--- config.mk ---
export PLATFORM = ihp-sg13g2
export DESIGN_NAME = uart_hex_loader_flat
export DESIGN_NICKNAME = d
export VERILOG_FILES = /design/src/rtl/uart_pkg.sv /design/src/rtl/uart_hex_loader_if.sv /design/src/rtl/uart_rx_8n1.sv /design/src/rtl/uart_hex_loader.sv /design/src/flat_wrapper.sv
export SDC_FILE = /design/constraint.sdc
export NUM_CORES = 1
export LEC_CHECK = 0
export ABC_AREA = 1
export ABC_CLOCK_PERIOD_IN_PS = 1200
export BUFFER_PORTS_ARGS = -buffer_cell sg13g2_buf_2
export CAP_MARGIN = 20
export CORE_ASPECT_RATIO = 0.6
export CORE_MARGIN = 24
export CORE_UTILIZATION = 30
export DETAILED_ROUTE_END_ITERATION = 10
export GPL_TIMING_DRIVEN = 0
export PLACE_DENSITY_LB_ADDON = 0.12
export SYNTH_ARGS = -nofsm -noshare
export SYNTH_HDL_FRONTEND = slang
export SYNTH_SLANG_ARGS = --single-unit
export TNS_END_PERCENT = 100
--- constraint.sdc ---
create_clock -name clk -period 1.2 [get_ports clk]
set_input_delay 0.24 -clock clk [delete_from_list [all_inputs] [get_ports clk]]
set_output_delay 0.24 -clock clk [all_outputs]
set_load 0.005 [all_outputs]
--- src/rtl/uart_pkg.sv ---
// Shared definitions for the serial hex loader: ASCII codes, receiver state
// encoding and small character helpers.
package uart_pkg;

    localparam logic [7:0] CHR_CR  = 8'h0D;
    localparam logic [7:0] CHR_LF  = 8'h0A;
    localparam logic [7:0] CHR_DOT = 8'h2E;

    typedef enum logic [2:0] {
        RX_IDLE      = 3'd0,
        RX_START     = 3'd1,
        RX_DATA      = 3'd2,
        RX_STOP      = 3'd3,
        RX_WAIT_IDLE = 3'd4
    } rx_state_e;

    function automatic int clks_per_bit(input int clk_hz, input int baud);
        return clk_hz / baud;
    endfunction

    function automatic logic is_hex(input logic [7:0] c);
        return ((c >= 8'h30) && (c <= 8'h39)) ||
               ((c >= 8'h41) && (c <= 8'h46)) ||
               ((c >= 8'h61) && (c <= 8'h66));
    endfunction

    // Letters land on 0x_1..0x_6 in both cases, so +9 gives 10..15.
    function automatic logic [3:0] hex_val(input logic [7:0] c);
        return (c <= 8'h39) ? c[3:0] : (c[3:0] + 4'd9);
    endfunction

endpackage

--- src/rtl/uart_hex_loader_if.sv ---
// Bundle between the serial/display world and the hex loader core.
interface uart_hex_loader_if import uart_pkg::*; ();

    logic        usb_rx;
    logic        err_clr;
    logic [15:0] disp_value;
    logic [3:0]  disp_dots;
    logic        disp_update;
    logic        err_frame;
    logic        err_char;
    rx_state_e   dbg_rx_state;

    // disp_update is a one-cycle valid with no ready: the display always
    // accepts, and disp_value/disp_dots hold steady until the next pulse.
    modport master (
        output usb_rx, err_clr,
        input  disp_value, disp_dots, disp_update, err_frame, err_char, dbg_rx_state
    );

    modport slave (
        input  usb_rx, err_clr,
        output disp_value, disp_dots, disp_update, err_frame, err_char, dbg_rx_state
    );

endinterface

--- src/rtl/uart_rx_8n1.sv ---
// 8N1 serial receiver: two-flop synchronizer plus a mid-bit sampling FSM.
// Emits one-cycle rx_valid_o / frame_err_o pulses.
module uart_rx_8n1 import uart_pkg::*; #(
    parameter int CLKS_PER_BIT = 100
) (
    input  logic       clk,
    input  logic       rst_n,
    input  logic       rx_i,
    output logic [7:0] rx_byte_o,
    output logic       rx_valid_o,
    output logic       frame_err_o,
    output rx_state_e  state_o
);

    if (CLKS_PER_BIT < 4) begin : g_bad_baud
        $error("uart_rx_8n1: CLKS_PER_BIT must be at least 4");
    end

    localparam int CNT_W = $clog2(CLKS_PER_BIT);
    localparam logic [CNT_W-1:0] FULL_LAST = CNT_W'(CLKS_PER_BIT - 1);
    localparam logic [CNT_W-1:0] HALF_LAST = CNT_W'(CLKS_PER_BIT / 2 - 1);

    logic             rx_meta_q;
    logic             rx_sync_q;
    rx_state_e        state_q;
    logic [CNT_W-1:0] cnt_q;
    logic [2:0]       bit_q;
    logic [7:0]       shift_q;
    logic [7:0]       rx_byte_q;
    logic             rx_valid_q;
    logic             frame_err_q;

    // Idle-high reset value keeps a quiet line from looking like a start bit.
    always_ff @(posedge clk or negedge rst_n) begin
        if (!rst_n) begin
            rx_meta_q <= 1'b1;
            rx_sync_q <= 1'b1;
        end else begin
            rx_meta_q <= rx_i;
            rx_sync_q <= rx_meta_q;
        end
    end

    always_ff @(posedge clk or negedge rst_n) begin
        if (!rst_n) begin
            state_q     <= RX_IDLE;
            cnt_q       <= '0;
            bit_q       <= '0;
            shift_q     <= '0;
            rx_byte_q   <= '0;
            rx_valid_q  <= 1'b0;
            frame_err_q <= 1'b0;
        end else begin
            rx_valid_q  <= 1'b0;
            frame_err_q <= 1'b0;
            case (state_q)
                RX_IDLE: begin
                    cnt_q <= '0;
                    bit_q <= '0;
                    if (!rx_sync_q) state_q <= RX_START;
                end
                RX_START: begin
                    if (cnt_q == HALF_LAST) begin
                        cnt_q   <= '0;
                        state_q <= rx_sync_q ? RX_IDLE : RX_DATA;
                    end else begin
                        cnt_q <= cnt_q + 1'b1;
                    end
                end
                RX_DATA: begin
                    if (cnt_q == FULL_LAST) begin
                        cnt_q   <= '0;
                        shift_q <= {rx_sync_q, shift_q[7:1]};
                        bit_q   <= bit_q + 3'd1;
                        if (bit_q == 3'd7) state_q <= RX_STOP;
                    end else begin
                        cnt_q <= cnt_q + 1'b1;
                    end
                end
                RX_STOP: begin
                    if (cnt_q == FULL_LAST) begin
                        cnt_q <= '0;
                        if (rx_sync_q) begin
                            rx_byte_q  <= shift_q;
                            rx_valid_q <= 1'b1;
                            state_q    <= RX_IDLE;
                        end else begin
                            frame_err_q <= 1'b1;
                            state_q     <= RX_WAIT_IDLE;
                        end
                    end else begin
                        cnt_q <= cnt_q + 1'b1;
                    end
                end
                RX_WAIT_IDLE: begin
                    if (rx_sync_q) state_q <= RX_IDLE;
                end
                default: state_q <= RX_IDLE;
            endcase
        end
    end

    assign rx_byte_o   = rx_byte_q;
    assign rx_valid_o  = rx_valid_q;
    assign frame_err_o = frame_err_q;
    assign state_o     = state_q;

endmodule

--- src/rtl/uart_hex_loader.sv ---
// Parses received ASCII hex digits and dots into a 4-digit staged value and
// commits it to the display registers on CR/LF.
module uart_hex_loader import uart_pkg::*; #(
    parameter int CLK_HZ = 100_000_000,
    parameter int BAUD   = 1_000_000
) (
    input  logic               clk,
    input  logic               rst_n,
    uart_hex_loader_if.slave   bus
);

    localparam int CLKS_PER_BIT = clks_per_bit(CLK_HZ, BAUD);

    logic [7:0] rx_byte;
    logic       rx_valid;
    logic       frame_err;
    rx_state_e  rx_state;

    uart_rx_8n1 #(
        .CLKS_PER_BIT(CLKS_PER_BIT)
    ) u_rx (
        .clk        (clk),
        .rst_n      (rst_n),
        .rx_i       (bus.usb_rx),
        .rx_byte_o  (rx_byte),
        .rx_valid_o (rx_valid),
        .frame_err_o(frame_err),
        .state_o    (rx_state)
    );

    logic [15:0] stage_q,     stage_d;
    logic [3:0]  dstage_q,    dstage_d;
    logic [2:0]  nib_cnt_q,   nib_cnt_d;
    logic [15:0] value_q,     value_d;
    logic [3:0]  dots_q,      dots_d;
    logic        update_q,    update_d;
    logic        err_frame_q, err_frame_d;
    logic        err_char_q,  err_char_d;

    always_comb begin
        stage_d     = stage_q;
        dstage_d    = dstage_q;
        nib_cnt_d   = nib_cnt_q;
        value_d     = value_q;
        dots_d      = dots_q;
        update_d    = 1'b0;
        // A new error in the same cycle as err_clr keeps the flag set.
        err_frame_d = frame_err | (err_frame_q & ~bus.err_clr);
        err_char_d  = err_char_q & ~bus.err_clr;
        if (rx_valid) begin
            if (is_hex(rx_byte)) begin
                stage_d   = {stage_q[11:0], hex_val(rx_byte)};
                dstage_d  = {dstage_q[2:0], 1'b0};
                nib_cnt_d = (nib_cnt_q == 3'd4) ? 3'd4 : (nib_cnt_q + 3'd1);
            end else if (rx_byte == CHR_DOT) begin
                dstage_d = dstage_q | 4'b0001;
            end else if ((rx_byte == CHR_CR) || (rx_byte == CHR_LF)) begin
                if (nib_cnt_q != 3'd0) begin
                    value_d  = stage_q;
                    dots_d   = dstage_q;
                    update_d = 1'b1;
                end
                stage_d   = '0;
                dstage_d  = '0;
                nib_cnt_d = '0;
            end else begin
                err_char_d = 1'b1;
                stage_d    = '0;
                dstage_d   = '0;
                nib_cnt_d  = '0;
            end
        end
    end

    always_ff @(posedge clk or negedge rst_n) begin
        if (!rst_n) begin
            stage_q     <= '0;
            dstage_q    <= '0;
            nib_cnt_q   <= '0;
            value_q     <= '0;
            dots_q      <= '0;
            update_q    <= 1'b0;
            err_frame_q <= 1'b0;
            err_char_q  <= 1'b0;
        end else begin
            stage_q     <= stage_d;
            dstage_q    <= dstage_d;
            nib_cnt_q   <= nib_cnt_d;
            value_q     <= value_d;
            dots_q      <= dots_d;
            update_q    <= update_d;
            err_frame_q <= err_frame_d;
            err_char_q  <= err_char_d;
        end
    end

    assign bus.disp_value   = value_q;
    assign bus.disp_dots    = dots_q;
    assign bus.disp_update  = update_q;
    assign bus.err_frame    = err_frame_q;
    assign bus.err_char     = err_char_q;
    assign bus.dbg_rx_state = rx_state;

endmodule

--- src/flat_wrapper.sv ---
// flat-port wrapper written by rule: the top's interface ports become plain ports
module uart_hex_loader_flat import uart_pkg::*;
#(
    parameter int CLK_HZ = 100_000_000,
    parameter int BAUD   = 1_000_000
)
  (clk, rst_n, bus_usb_rx, bus_err_clr, bus_disp_value, bus_disp_dots, bus_disp_update, bus_err_frame, bus_err_char, bus_dbg_rx_state);
  uart_hex_loader_if bus_i ();
  input  logic clk;
  input  logic rst_n;
  input wire logic [$bits(bus_i.usb_rx)-1:0] bus_usb_rx;
  input wire logic [$bits(bus_i.err_clr)-1:0] bus_err_clr;
  output wire logic [$bits(bus_i.disp_value)-1:0] bus_disp_value;
  output wire logic [$bits(bus_i.disp_dots)-1:0] bus_disp_dots;
  output wire logic [$bits(bus_i.disp_update)-1:0] bus_disp_update;
  output wire logic [$bits(bus_i.err_frame)-1:0] bus_err_frame;
  output wire logic [$bits(bus_i.err_char)-1:0] bus_err_char;
  output wire logic [$bits(bus_i.dbg_rx_state)-1:0] bus_dbg_rx_state;
  assign bus_i.usb_rx = bus_usb_rx;
  assign bus_i.err_clr = bus_err_clr;
  assign bus_disp_value = bus_i.disp_value;
  assign bus_disp_dots = bus_i.disp_dots;
  assign bus_disp_update = bus_i.disp_update;
  assign bus_err_frame = bus_i.err_frame;
  assign bus_err_char = bus_i.err_char;
  assign bus_dbg_rx_state = bus_i.dbg_rx_state;
  uart_hex_loader #(.CLK_HZ(CLK_HZ), .BAUD(BAUD)) u_core (.clk(clk), .rst_n(rst_n), .bus(bus_i));
endmodule
Word level (Yosys, flattened, before mapping)
Cells that the tools add are included.

Register bits: 79. Bits in latches: 0. Memory bits (writable): 0. Bits in read-only memories: 0. Input bits: 4. Output and inout port bits: 26. Word-level logic and storage cells: 106. Memories kept: 0.

$add $sub $neg: 4. Multiply operators: 0. Divide/modulo/power cells: 0. Order comparisons: 6. Equal/unequal tests: 18. Shift operators: 0. Muxes and demuxes: 37. Bitwise gates (word level): 6. Reductions and logical operators: 17.

Operator list (number): two-way mux 3 bit (11); two-way mux 16 bit (2); case mux 7 bit (3 select lines) (1); equality test 8 x 4 -> 1 bit, second input constant (2); >= comparator 8 x 7 -> 1 bit, second input constant (2); <= comparator 8 x 7 -> 1 bit, second input constant (2); two-way mux 1 bit (15); case mux 3 bit (5 select lines) (1); two-way mux 7 bit (2); two-way mux 4 bit (3); inequality test 2 bit, second input constant (6); equality test 3 bit, second input constant (3); equality test 8 x 6 -> 1 bit, second input constant (1); >= comparator 8 x 6 -> 1 bit, second input constant (1); <= comparator 8 x 6 -> 1 bit, second input constant (1); adder 7 x 1 -> 7 bit, second input constant (1); equality test 7 x 6 -> 1 bit, second input constant (1); equality test 7 bit, second input constant (1); adder 3 x 1 -> 3 bit, second input constant (2); equality test 3 x 2 -> 1 bit, second input constant (2); case mux 3 bit (2 select lines) (1); AND reduction 2 bit (3); AND reduction 6 bit (1); nonzero test 3 bit (2); 14 further kinds (21).

Longest topological paths before layout
Gate-level depths: netlist of the first run.

Depth in word-level cells: 6. Mapped depth: 10. Depth with buffers taken out: 9.

Cells and area by module
A second synthesis of the first run with hierarchy kept.

Cell total of the unflattened synthesis: 391. Area total of the unflattened synthesis: 6822.1 sq um.

By module, submodules not included: uart_hex_loader (instances 1, cells each 243, area each 4038.9 sq um, sequential area each 2253.5 sq um); uart_rx_8n1 (instances 1, cells each 148, area each 2783.3 sq um, sequential area each 1616.6 sq um).

Worst setup path before layout of the first run
No wires, ideal clock.

Path kind: flip-flop to flip-flop. Start: register u_core.u_rx.rx_byte_q[1], in the netlist u_core.u_rx.rx_byte_o[1]. End: register u_core.dots_q[3], in the netlist u_core.bus.disp_dots[3]. Setup time: 0.119 ns. Data arrival time: 0.836 ns. Data required time: 1.081 ns. Slack: 0.246 ns. Stages on the path, launching flop included: 11. Buffers on the path: 1. Clock period less this slack: 0.954 ns. Cell sequence: dfrbpq_1 > inv_2 > nor2_1 > and2_1 > nand2_1 > nand2_2 > nor2_2 > nand2_1 > buf_2 > nand2_1 > nand2_1.

Cells in the longest elaborated chain, start to end: 6. Elaborated cells on any way between the ends: 18. Those cells by class: order compare: 6; eq/ne: 3; bitwise: 2; reduce/logical: 7.

Ends and longest elaborated chain: from (decl) (RTL line uart_rx_8n1.sv:29) `logic [7:0] rx_byte_q;`; from (signal assigned) (RTL line uart_rx_8n1.sv:84) `rx_byte_q <= shift_q;`; >= comparator 8 x 6 -> 1 bit, or another cell as far along (RTL line uart_pkg.sv:22) `return ((c >= 8'h30) && (c <= 8'h39)) ||`; logical AND 1 bit (on tied branches) (RTL line uart_pkg.sv:22, uart_pkg.sv:23); logical OR 1 bit (RTL line uart_pkg.sv:22); logical OR 1 bit (RTL line uart_pkg.sv:23) `((c >= 8'h41) && (c <= 8'h46)) ||`; inverter 1 bit (no source line); AND reduction 5 bit (no source line) *; to (signal assigned) (RTL line uart_hex_loader.sv:90) `dots_q <= dots_d;`; to (decl) (RTL line uart_hex_loader.sv:35) `logic [3:0] dots_q, dots_d;`.

Mark *: on every way between the ends. The rest lies on a longest branch, timed or not. A chain may end at the register's enable or synchronous reset.

Worst setup path in the final report of the first run
Start: register u_core.u_rx.rx_byte_q[7], in the netlist u_core.u_rx.rx_byte_o[7]. End: register u_core.value_q[6], in the netlist u_core.bus.disp_value[6].

Cells in the longest elaborated chain, start to end: 6. Elaborated cells on any way between the ends: 18. Those cells by class: order compare: 6; eq/ne: 3; bitwise: 2; reduce/logical: 7.

Ends and longest elaborated chain: >= comparator 8 x 6 -> 1 bit, or another cell as far along (RTL line uart_pkg.sv:22); logical AND 1 bit (on tied branches) (RTL line uart_pkg.sv:22, uart_pkg.sv:23); logical OR 1 bit (RTL line uart_pkg.sv:22); logical OR 1 bit (RTL line uart_pkg.sv:23); inverter 1 bit (no source line); AND reduction 5 bit (no source line) *; to (signal assigned) (RTL line uart_hex_loader.sv:89) `value_q <= value_d;`; to (decl) (RTL line uart_hex_loader.sv:34) `logic [15:0] value_q, value_d;`.

Marks and branches as above.

==> results of run 1 <==
## worst max path at each step
stage                             startpoint                  endpoint  slack (ns)  cells past startpoint
finish              u_core.u_rx.rx_byte_o[7]  u_core.bus.disp_value[6]        0.07                      7
global route            u_core.u_rx.cnt_q[3]  u_core.u_rx.rx_byte_o[6]       -0.02                      8
floorplan           u_core.u_rx.rx_byte_o[1]   u_core.bus.disp_dots[3]        0.25                     10
global placement                       rst_n    u_core.u_rx.shift_q[0]       -0.33                      1
detailed placement    u_core.u_rx.state_o[1]    u_core.u_rx.shift_q[6]       -0.21                      7
CTS                 u_core.u_rx.rx_byte_o[0]  u_core.bus.disp_value[3]      0.0008                      9
## through the flow
stage | setup TNS, ns | hold WS, ns | util (%) | cell area (sq um)
after floorplan | 0 | 0.184 | - | 6470
after global placement | -24.23 | 0.188 | 32.5 | 6730
after detailed placement | -5.92 | 0.186 | 33.4 | 6930
after CTS | 0 | 0.0509 | 37.5 | 7780
after global routing | -0.0844 | 0.0445 | 38.9 | 8070
final | 0 | 0.0594 | 38.9 | 8070
## placed cells by master, fill, tap and decap left out, types with 3 or more instances in the layout
master	count
a21o_1	4
o21ai_1	22
inv_2	3
buf_2	41
nor2_1	23
nand3_1	36
nor3_1	3
nand2_2	8
xnor2_1	5
a21oi_1	5
nor2_2	7
and2_1	3
dfrbpq_1	69
buf_16	16
nand2_1	153
buf_1	38
buf_8	7
dfrbpq_2	10
buf_4	7
inv_1	28
## power groups by stage
stage | Clock (mW) | Combinational, mW | Sequential (mW)
after floorplan | 0 | 0.282 | 3.76
after global placement | 0 | 0.418 | 3.79
after detailed placement | 0 | 0.421 | 3.79
after CTS | 2.89 | 0.428 | 3.76
after global routing | 2.99 | 0.500 | 3.77
final | 2.85 | 0.439 | 3.76
## logic make-up (layout without fill, tap and decap cells)
family,count (synthesis),count (layout)
buffers and inverters,43,141
AO/OA/AOI/OAI,33,33
flip-flops,79,79
XOR/XNOR,7,7
AND/OR/NAND/NOR,242,242
## layout make-up
cell class / instances / share of cell area [%]
Sequential cell: 79 / 48.2
Multi-Input combinational cell: 282 / 29.2
Timing Repair Buffer: 80 / 9.51
Clock buffer: 17 / 9.29
Inverter: 31 / 2.23
Buffer: 12 / 1.53
Clock inverter: 1 / 0.0675
## metal layers
layer | GRT usage [%] | share of wire (%) | vias up
Metal1 | - | - | 1535
Metal2 | 8.96 | 45 | 1269
Metal3 | 9.01 | 55 | 20
Metal4 | 0 | 0.41 | 0
Metal5 | 0 | 0 | -
## critical path: stages (launching register included)
cell	delay [ns]
dfrbpq_2	0.19
nor2_2	0.11
nand3_1	0.13
a21oi_2	0.18
buf_2	0.14
buf_4	0.11
nand3_1	0.10
nand2_1	0.05
## sequential cells by signal, summed over array words and instances, names as in the netlist
register and count:
u_core.bus.disp_dots 4, u_core.bus.disp_update 1, u_core.bus.disp_value 16, u_core.bus.err_char 1
u_core.bus.err_frame 1, u_core.dstage_q 4, u_core.nib_cnt_q 3, u_core.stage_q 16
u_core.u_rx.bit_q 3, u_core.u_rx.cnt_q 7, u_core.u_rx.frame_err_o 1, u_core.u_rx.rx_byte_o 8
u_core.u_rx.rx_meta_q 1, u_core.u_rx.rx_sync_q 1, u_core.u_rx.rx_valid_o 1, u_core.u_rx.shift_q 8
u_core.u_rx.state_o 3
## timing repair
item                                   CTS  global route
gates resized for setup                 19            37
setup endpoints to repair               50            52
pin swaps                                2             9
setup buffers                            5            19
endpoints found under the hold margin    0             0
==> results.py, run 1 <==
metrics = {
    "routing": {
        "ant_nets": 0,
        "metal4WireLength_microns": 51,
        "routed_wl_microns": 12300,
        "wl_per_cell_microns": 24.6,
        "drtIter0Drc": 91,
        "vias_per_cell": 5.63,
        "firstDrtPassIters": 4,
        "dr_wl_metal3_microns": 6750,
        "vias": 2824,
        "drc": 0,
        "wl_metal2_microns": 5530,
    },
    "synthesis": {
        "synth.largest_area_cell": "dfrbpq_1",
        "syn_inst": 404,
        "ys_seq_elements": 79,
        "synthFlopType": "dfrbpq_1",
        "yosys.area_share.xor_xnor_pct": 1.57,
        "avgSynthCellArea_sq_um": 16.0,
        "synth_most_common_cell": "nand2_1",
        "synth_compound_area_share_pct": 4.94,
        "netlist_area_sq_um": 6470,
        "synthDistinctLibCells": 25,
        "synthSimpleGateAreaFrac_pct": 29.4,
        "synth.net_count": 408,
        "synth.top_cell.area_share_pct": 59.8,
        "synthTopCellsByCount": "156 x nand2_1, 79 x dfrbpq_1, 36 x nand3_1, 30 x inv_1, 25 x nor2_1",
        "synthTopCellsByArea": "dfrbpq_1 60%, nand2_1 18%, nand3_1 5.1%",
        "ys_seq_area_share_pct": 59.8,
        "synth_comb_area_leader": "simple AND/OR/NAND/NOR gates",
        "synthMuxAreaShare_pct": 0,
        "ys_warn_count": 1,
    },
    "power": {
        "total_power_mw": 7.05,
        "power_frac_comb_pct": 6.2,
        "pwr-share-seq_pct": 53.4,
        "static-leakage-power_nw": 837,
        "swShare_pct": 17.1,
        "cellPowerDensity_nw_per_um2": 874,
        "switching_power_mw": 1.21,
        "intPower_mw": 5.84,
        "ir_drop_mv": 23.7,
        "power_frac_clock_pct": 40.4,
    },
    "hold_path": {
        "hold_path_depth": 2,
        "min_from": "bus_usb_rx",
        "min_path_type": "in2reg",
        "whs_endpoint": "u_core.u_rx.rx_meta_q",
    },
    "clocking": {
        "cts.sinks": 79,
        "cts_tree": "done",
        "numCtsBuffers": 17,
        "cts_hold_buf": 0,
        "clock-root-buffer": "buf_8",
        "clk_path_buf_depth": 2,
        "clk_latency_ns": 0.29,
        "cts.clk_slew.worst_paths_ns": 0.03,
        "cts_max_level": 4,
    },
    "sta": {
        "drv_fanout": 1,
        "worst_slew_pin_slew_ns": 0.245,
        "slew_violations": 0,
        "rsz0062_at_grt": "true",
        "fin_crit_sh_pct": 94.1,
        "final_hold_viol_count": 0,
        "max_freq_mhz": 886,
        "layout_setup_ws_ns": 0.0707,
        "min_period_ns": 1.13,
        "maxSlewHeadroom_pct": 90.2,
        "setup-violations-final": 0,
        "skew_ns": 0.00681,
    },
    "placed_design": {
        "pre_cts_ws_ns": -0.212,
        "dp_cells": 460,
        "port-buffer-count": 29,
        "gp_congestion": 0.450,
        "dp_hpwl_microns": 9220,
    },
    "layout": {
        "multi_input_area_sq_um": 2350,
        "final-seq-area_sq_um": 3890,
        "nets": 507,
        "antenna_cells": 0,
        "drive_above_1_share_pct": 20.5,
        "area_delta_synth_final_pct": 24.7,
        "fill_cells": 1304,
        "fin_cells": 502,
    },
    "grt": {
        "grt_max_degree": 17,
        "overflow": 0,
        "grt_first_pass_wirelength_microns": 19600,
        "antenna_found_initial": 0,
        "track_usage_pct": 4.51,
        "grt_pass1_vias": 3081,
    },
    "critical_path": {
        "critPathArrivalTime_ns": 1.31,
        "r2r-end": "u_core.bus.disp_value[6]",
        "worstSetupPathType": "reg2reg",
        "ff2ff_setup_slack_ns": 0.07,
        "r2r_cells": 7,
        "crit_fanout": 8,
        "cp.required_ns": 1.38,
        "worstSetupEndpointType": "flip-flop",
        "startpoint_type": "flip-flop",
        "reg2reg_from": "u_core.u_rx.rx_byte_o[7]",
    },
    "run": {
        "cap_violations": 0,
    },
    "outcome": {
        "status": "finished, violations left",
        "violations": "max-fanout violations",
    },
    "floorplan": {
        "dieArea_sq_um": 38400,
        "start_util_pct": 31.2,
        "die_w_microns": 238,
        "core.rowCount": 29,
        "core_area_sq_um": 20700,
        "fp.dieH_microns": 162,
        "io-pin-count": 30,
        "nWellTaps": 0,
    },
}
(Power assumes the default switching activity.)
==> inputs of run 2 (changes only) <==
Settings changed: SYNTH_HIERARCHICAL set to 1.
==> run 2 against run 1 <==
  * The flow still finishes with violations (max-fanout violations)
  * Cell count down 3.6%
  * Area after synthesis up 5.5%
  * Non-clock buffer count down 6
  * Global-route usage is 0.19 points lower
  * Utilization is 0.27 points lower
  * Largest power group unchanged
  * Maximum frequency fell by 2.8%
  * Die area is 4.1% higher
  * Total power grew 4.3%
  * Critical path depth is 3 higher
  * Setup slack lost 0.032 ns
==> results.py, run 2 <==
metrics = {
    "routing": {
        "wl_per_cell_microns": 25.5,
        "vias_per_cell": 5.56,
        "drc": 0,
        "ant_nets": 0,
        "routed_wl_microns": 12400,
        "metal4WireLength_microns": 10,
        "wl_metal2_microns": 5810,
        "vias": 2690,
        "drtIter0Drc": 98,
        "firstDrtPassIters": 4,
        "dr_wl_metal3_microns": 6550,
    },
    "layout": {
        "area_delta_synth_final_pct": 24.9,
        "multi_input_area_sq_um": 2480,
        "layout_commonest_cell": "dfrbpq_1",
        "final_cell_mix": "72 x dfrbpq_1, 70 x nand2_1, 60 x nand2_2",
        "drive_above_1_share_pct": 34.5,
        "antenna_cells": 0,
        "fill_cells": 1366,
        "final-seq-area_sq_um": 3880,
        "nets": 489,
    },
    "placed_design": {
        "pre_cts_ws_ns": -0.250,
        "dp_hpwl_microns": 9300,
        "gp_congestion": 0.485,
        "port-buffer-count": 29,
    },
    "synthesis": {
        "synthFlopType": "dfrbpq_1",
        "avgSynthCellArea_sq_um": 17.4,
        "synthDistinctLibCells": 26,
        "syn_inst": 391,
        "synth.net_count": 395,
        "netlist_area_sq_um": 6820,
        "ys_seq_area_share_pct": 56.7,
        "synthTopCellsByArea": "dfrbpq_1 57%, nand2_2 9.1%, nand2_1 7.8%",
        "synth.top_cell.area_share_pct": 56.7,
        "ys_seq_elements": 79,
        "synth.largest_area_cell": "dfrbpq_1",
        "synth_most_common_cell": "dfrbpq_1",
        "synthTopCellsByCount": "79 x dfrbpq_1, 73 x nand2_1, 57 x nand2_2, 42 x inv_1, 27 x o21ai_1",
        "ys_warn_count": 5,
    },
    "critical_path": {
        "crit_path_top_delay_cell": "dfrbpq_2",
        "crit_buf_inv": 4,
        "cpPeakStageDelay_ns": 0.22,
        "cp.depth": 10,
        "critPathArrivalTime_ns": 1.34,
        "r2r_cells": 10,
        "cp_cell_sequence": "buf_8, nand2_2, inv_2, nand2_2, nand4_1, a21oi_2, buf_8, buf_16, nand2_2, nand2_2",
        "crit_fanout": 8,
        "cp_common_cell": "nand2_2",
        "cp.required_ns": 1.38,
        "worstSetupEndpointType": "flip-flop",
        "startpoint_type": "flip-flop",
        "crit_family": "simple AND/OR/NAND/NOR gates",
        "worstSetupPathType": "reg2reg",
    },
    "floorplan": {
        "io-pin-count": 30,
        "nWellTaps": 0,
        "fp.dieH_microns": 165,
        "dieArea_sq_um": 40000,
        "die_w_microns": 243,
        "start_util_pct": 30.9,
        "core_area_sq_um": 22000,
        "core.rowCount": 30,
    },
    "sta": {
        "skew_ns": 0.00535,
        "fin_setup_tns_ns": 0,
        "drv_fanout": 1,
        "setup-violations-final": 0,
        "layout_setup_ws_ns": 0.0385,
        "rsz0062_at_grt": "true",
        "worst_slew_pin_slew_ns": 0.249,
        "min_period_ns": 1.16,
        "fin_crit_sh_pct": 96.8,
        "slew_violations": 0,
        "maxSlewHeadroom_pct": 90.1,
        "final_hold_viol_count": 0,
        "whs_ns": 0.0528,
        "max_freq_mhz": 861,
    },
    "clocking": {
        "cts.sinks": 79,
        "clk_path_buf_depth": 2,
        "cts_hold_buf": 0,
        "cts.clk_slew.worst_paths_ns": 0.03,
        "cts_tree": "done",
        "clock-root-buffer": "buf_8",
        "cts_max_level": 4,
        "numCtsBuffers": 17,
        "clk_latency_ns": 0.29,
    },
    "power": {
        "total_power_mw": 7.35,
        "cellPowerDensity_nw_per_um2": 863,
        "ir_drop_mv": 7.53,
        "static-leakage-power_nw": 908,
    },
    "grt": {
        "track_usage_pct": 4.31,
        "overflow": 0,
        "grt_pass1_vias": 2896,
        "grt_first_pass_wirelength_microns": 19100,
        "antenna_found_initial": 0,
        "grt_max_degree": 17,
    },
    "outcome": {
        "status": "finished, violations left",
        "violations": "max-fanout violations",
    },
    "hold_path": {
        "hold_path_depth": 2,
        "min_path_type": "in2reg",
    },
    "run": {
        "cap_violations": 0,
    },
}
## run 2: cell type report
| class | count | share of cell area [%] |
|---|---|---|
| flip-flops and latches | 79 | 45.6 |
| clock buffers | 17 | 8.80 |
| repair buffers | 75 | 10.1 |
| inverters | 48 | 3.32 |
| multi-input cells | 253 | 29.1 |
| plain buffers | 11 | 3.02 |
| clock inverters | 1 | 0.0639 |
## run 2: final timing paths
check | endpoint | from | slack (ns)
min reg2reg | u_core/u_rx/rx_sync_q | u_core/u_rx/rx_meta_q | 0.19
max in group asynchronous | u_core/stage_q[8] | rst_n | 0.27
max reg2reg | u_core/stage_q[9] | u_core/u_rx/rx_byte_o[0] | 0.04
min | u_core/u_rx/rx_meta_q | bus_usb_rx | 0.05
max | u_core/stage_q[9] | u_core/u_rx/rx_byte_o[0] | 0.04
min in group asynchronous | u_core/dstage_q[1] | rst_n | 0.36
## run 2: per-stage QoR
stage	std cells	utilization, %	instance area, sq um
2_1_floorplan	391	-	6820
3_3_place_gp	420	32.1	7090
3_5_place_dp	443	32.9	7250
4_1_cts	464	36.7	8100
5_1_grt	484	38.6	8520
6_report	484	38.6	8520
## run 2: per-layer routing
layer	vias up	GRT usage, %	part of all wire, %
Metal1	1468	-	-
Metal2	1216	8.93	47
Metal3	6	8.34	53
Metal4	0	0	0.081
Metal5	-	0	0
## run 2: cell families (layout without fill, tap and decap cells)
group                  Yosys count  count (layout)  share of synthesized area [%]
AO/OA/AOI/OAI                   40              40                           5.45
XOR/XNOR                         4               4                          0.851
buffers and inverters           59             152                           7.34
flip-flops                      79              79                           56.7
multiplexers                    16              16                           4.26
AND/OR/NAND/NOR                193             193                           25.4
## run 2: where the power goes
part | switching [mW] | total [mW] | internal, mW
Combinational | 0.362 | 0.599 | 0.237
Sequential | 0.130 | 3.91 | 3.78
Clock | 0.846 | 2.84 | 1.99
Total | 1.34 | 7.35 | 6.01
## run 2: repair_timing
item / CTS / global route
setup buffers: 3 / 20
resized for setup: 20 / 33
pin swaps: 3 / 6
endpoints found under the setup margin: 34 / 47
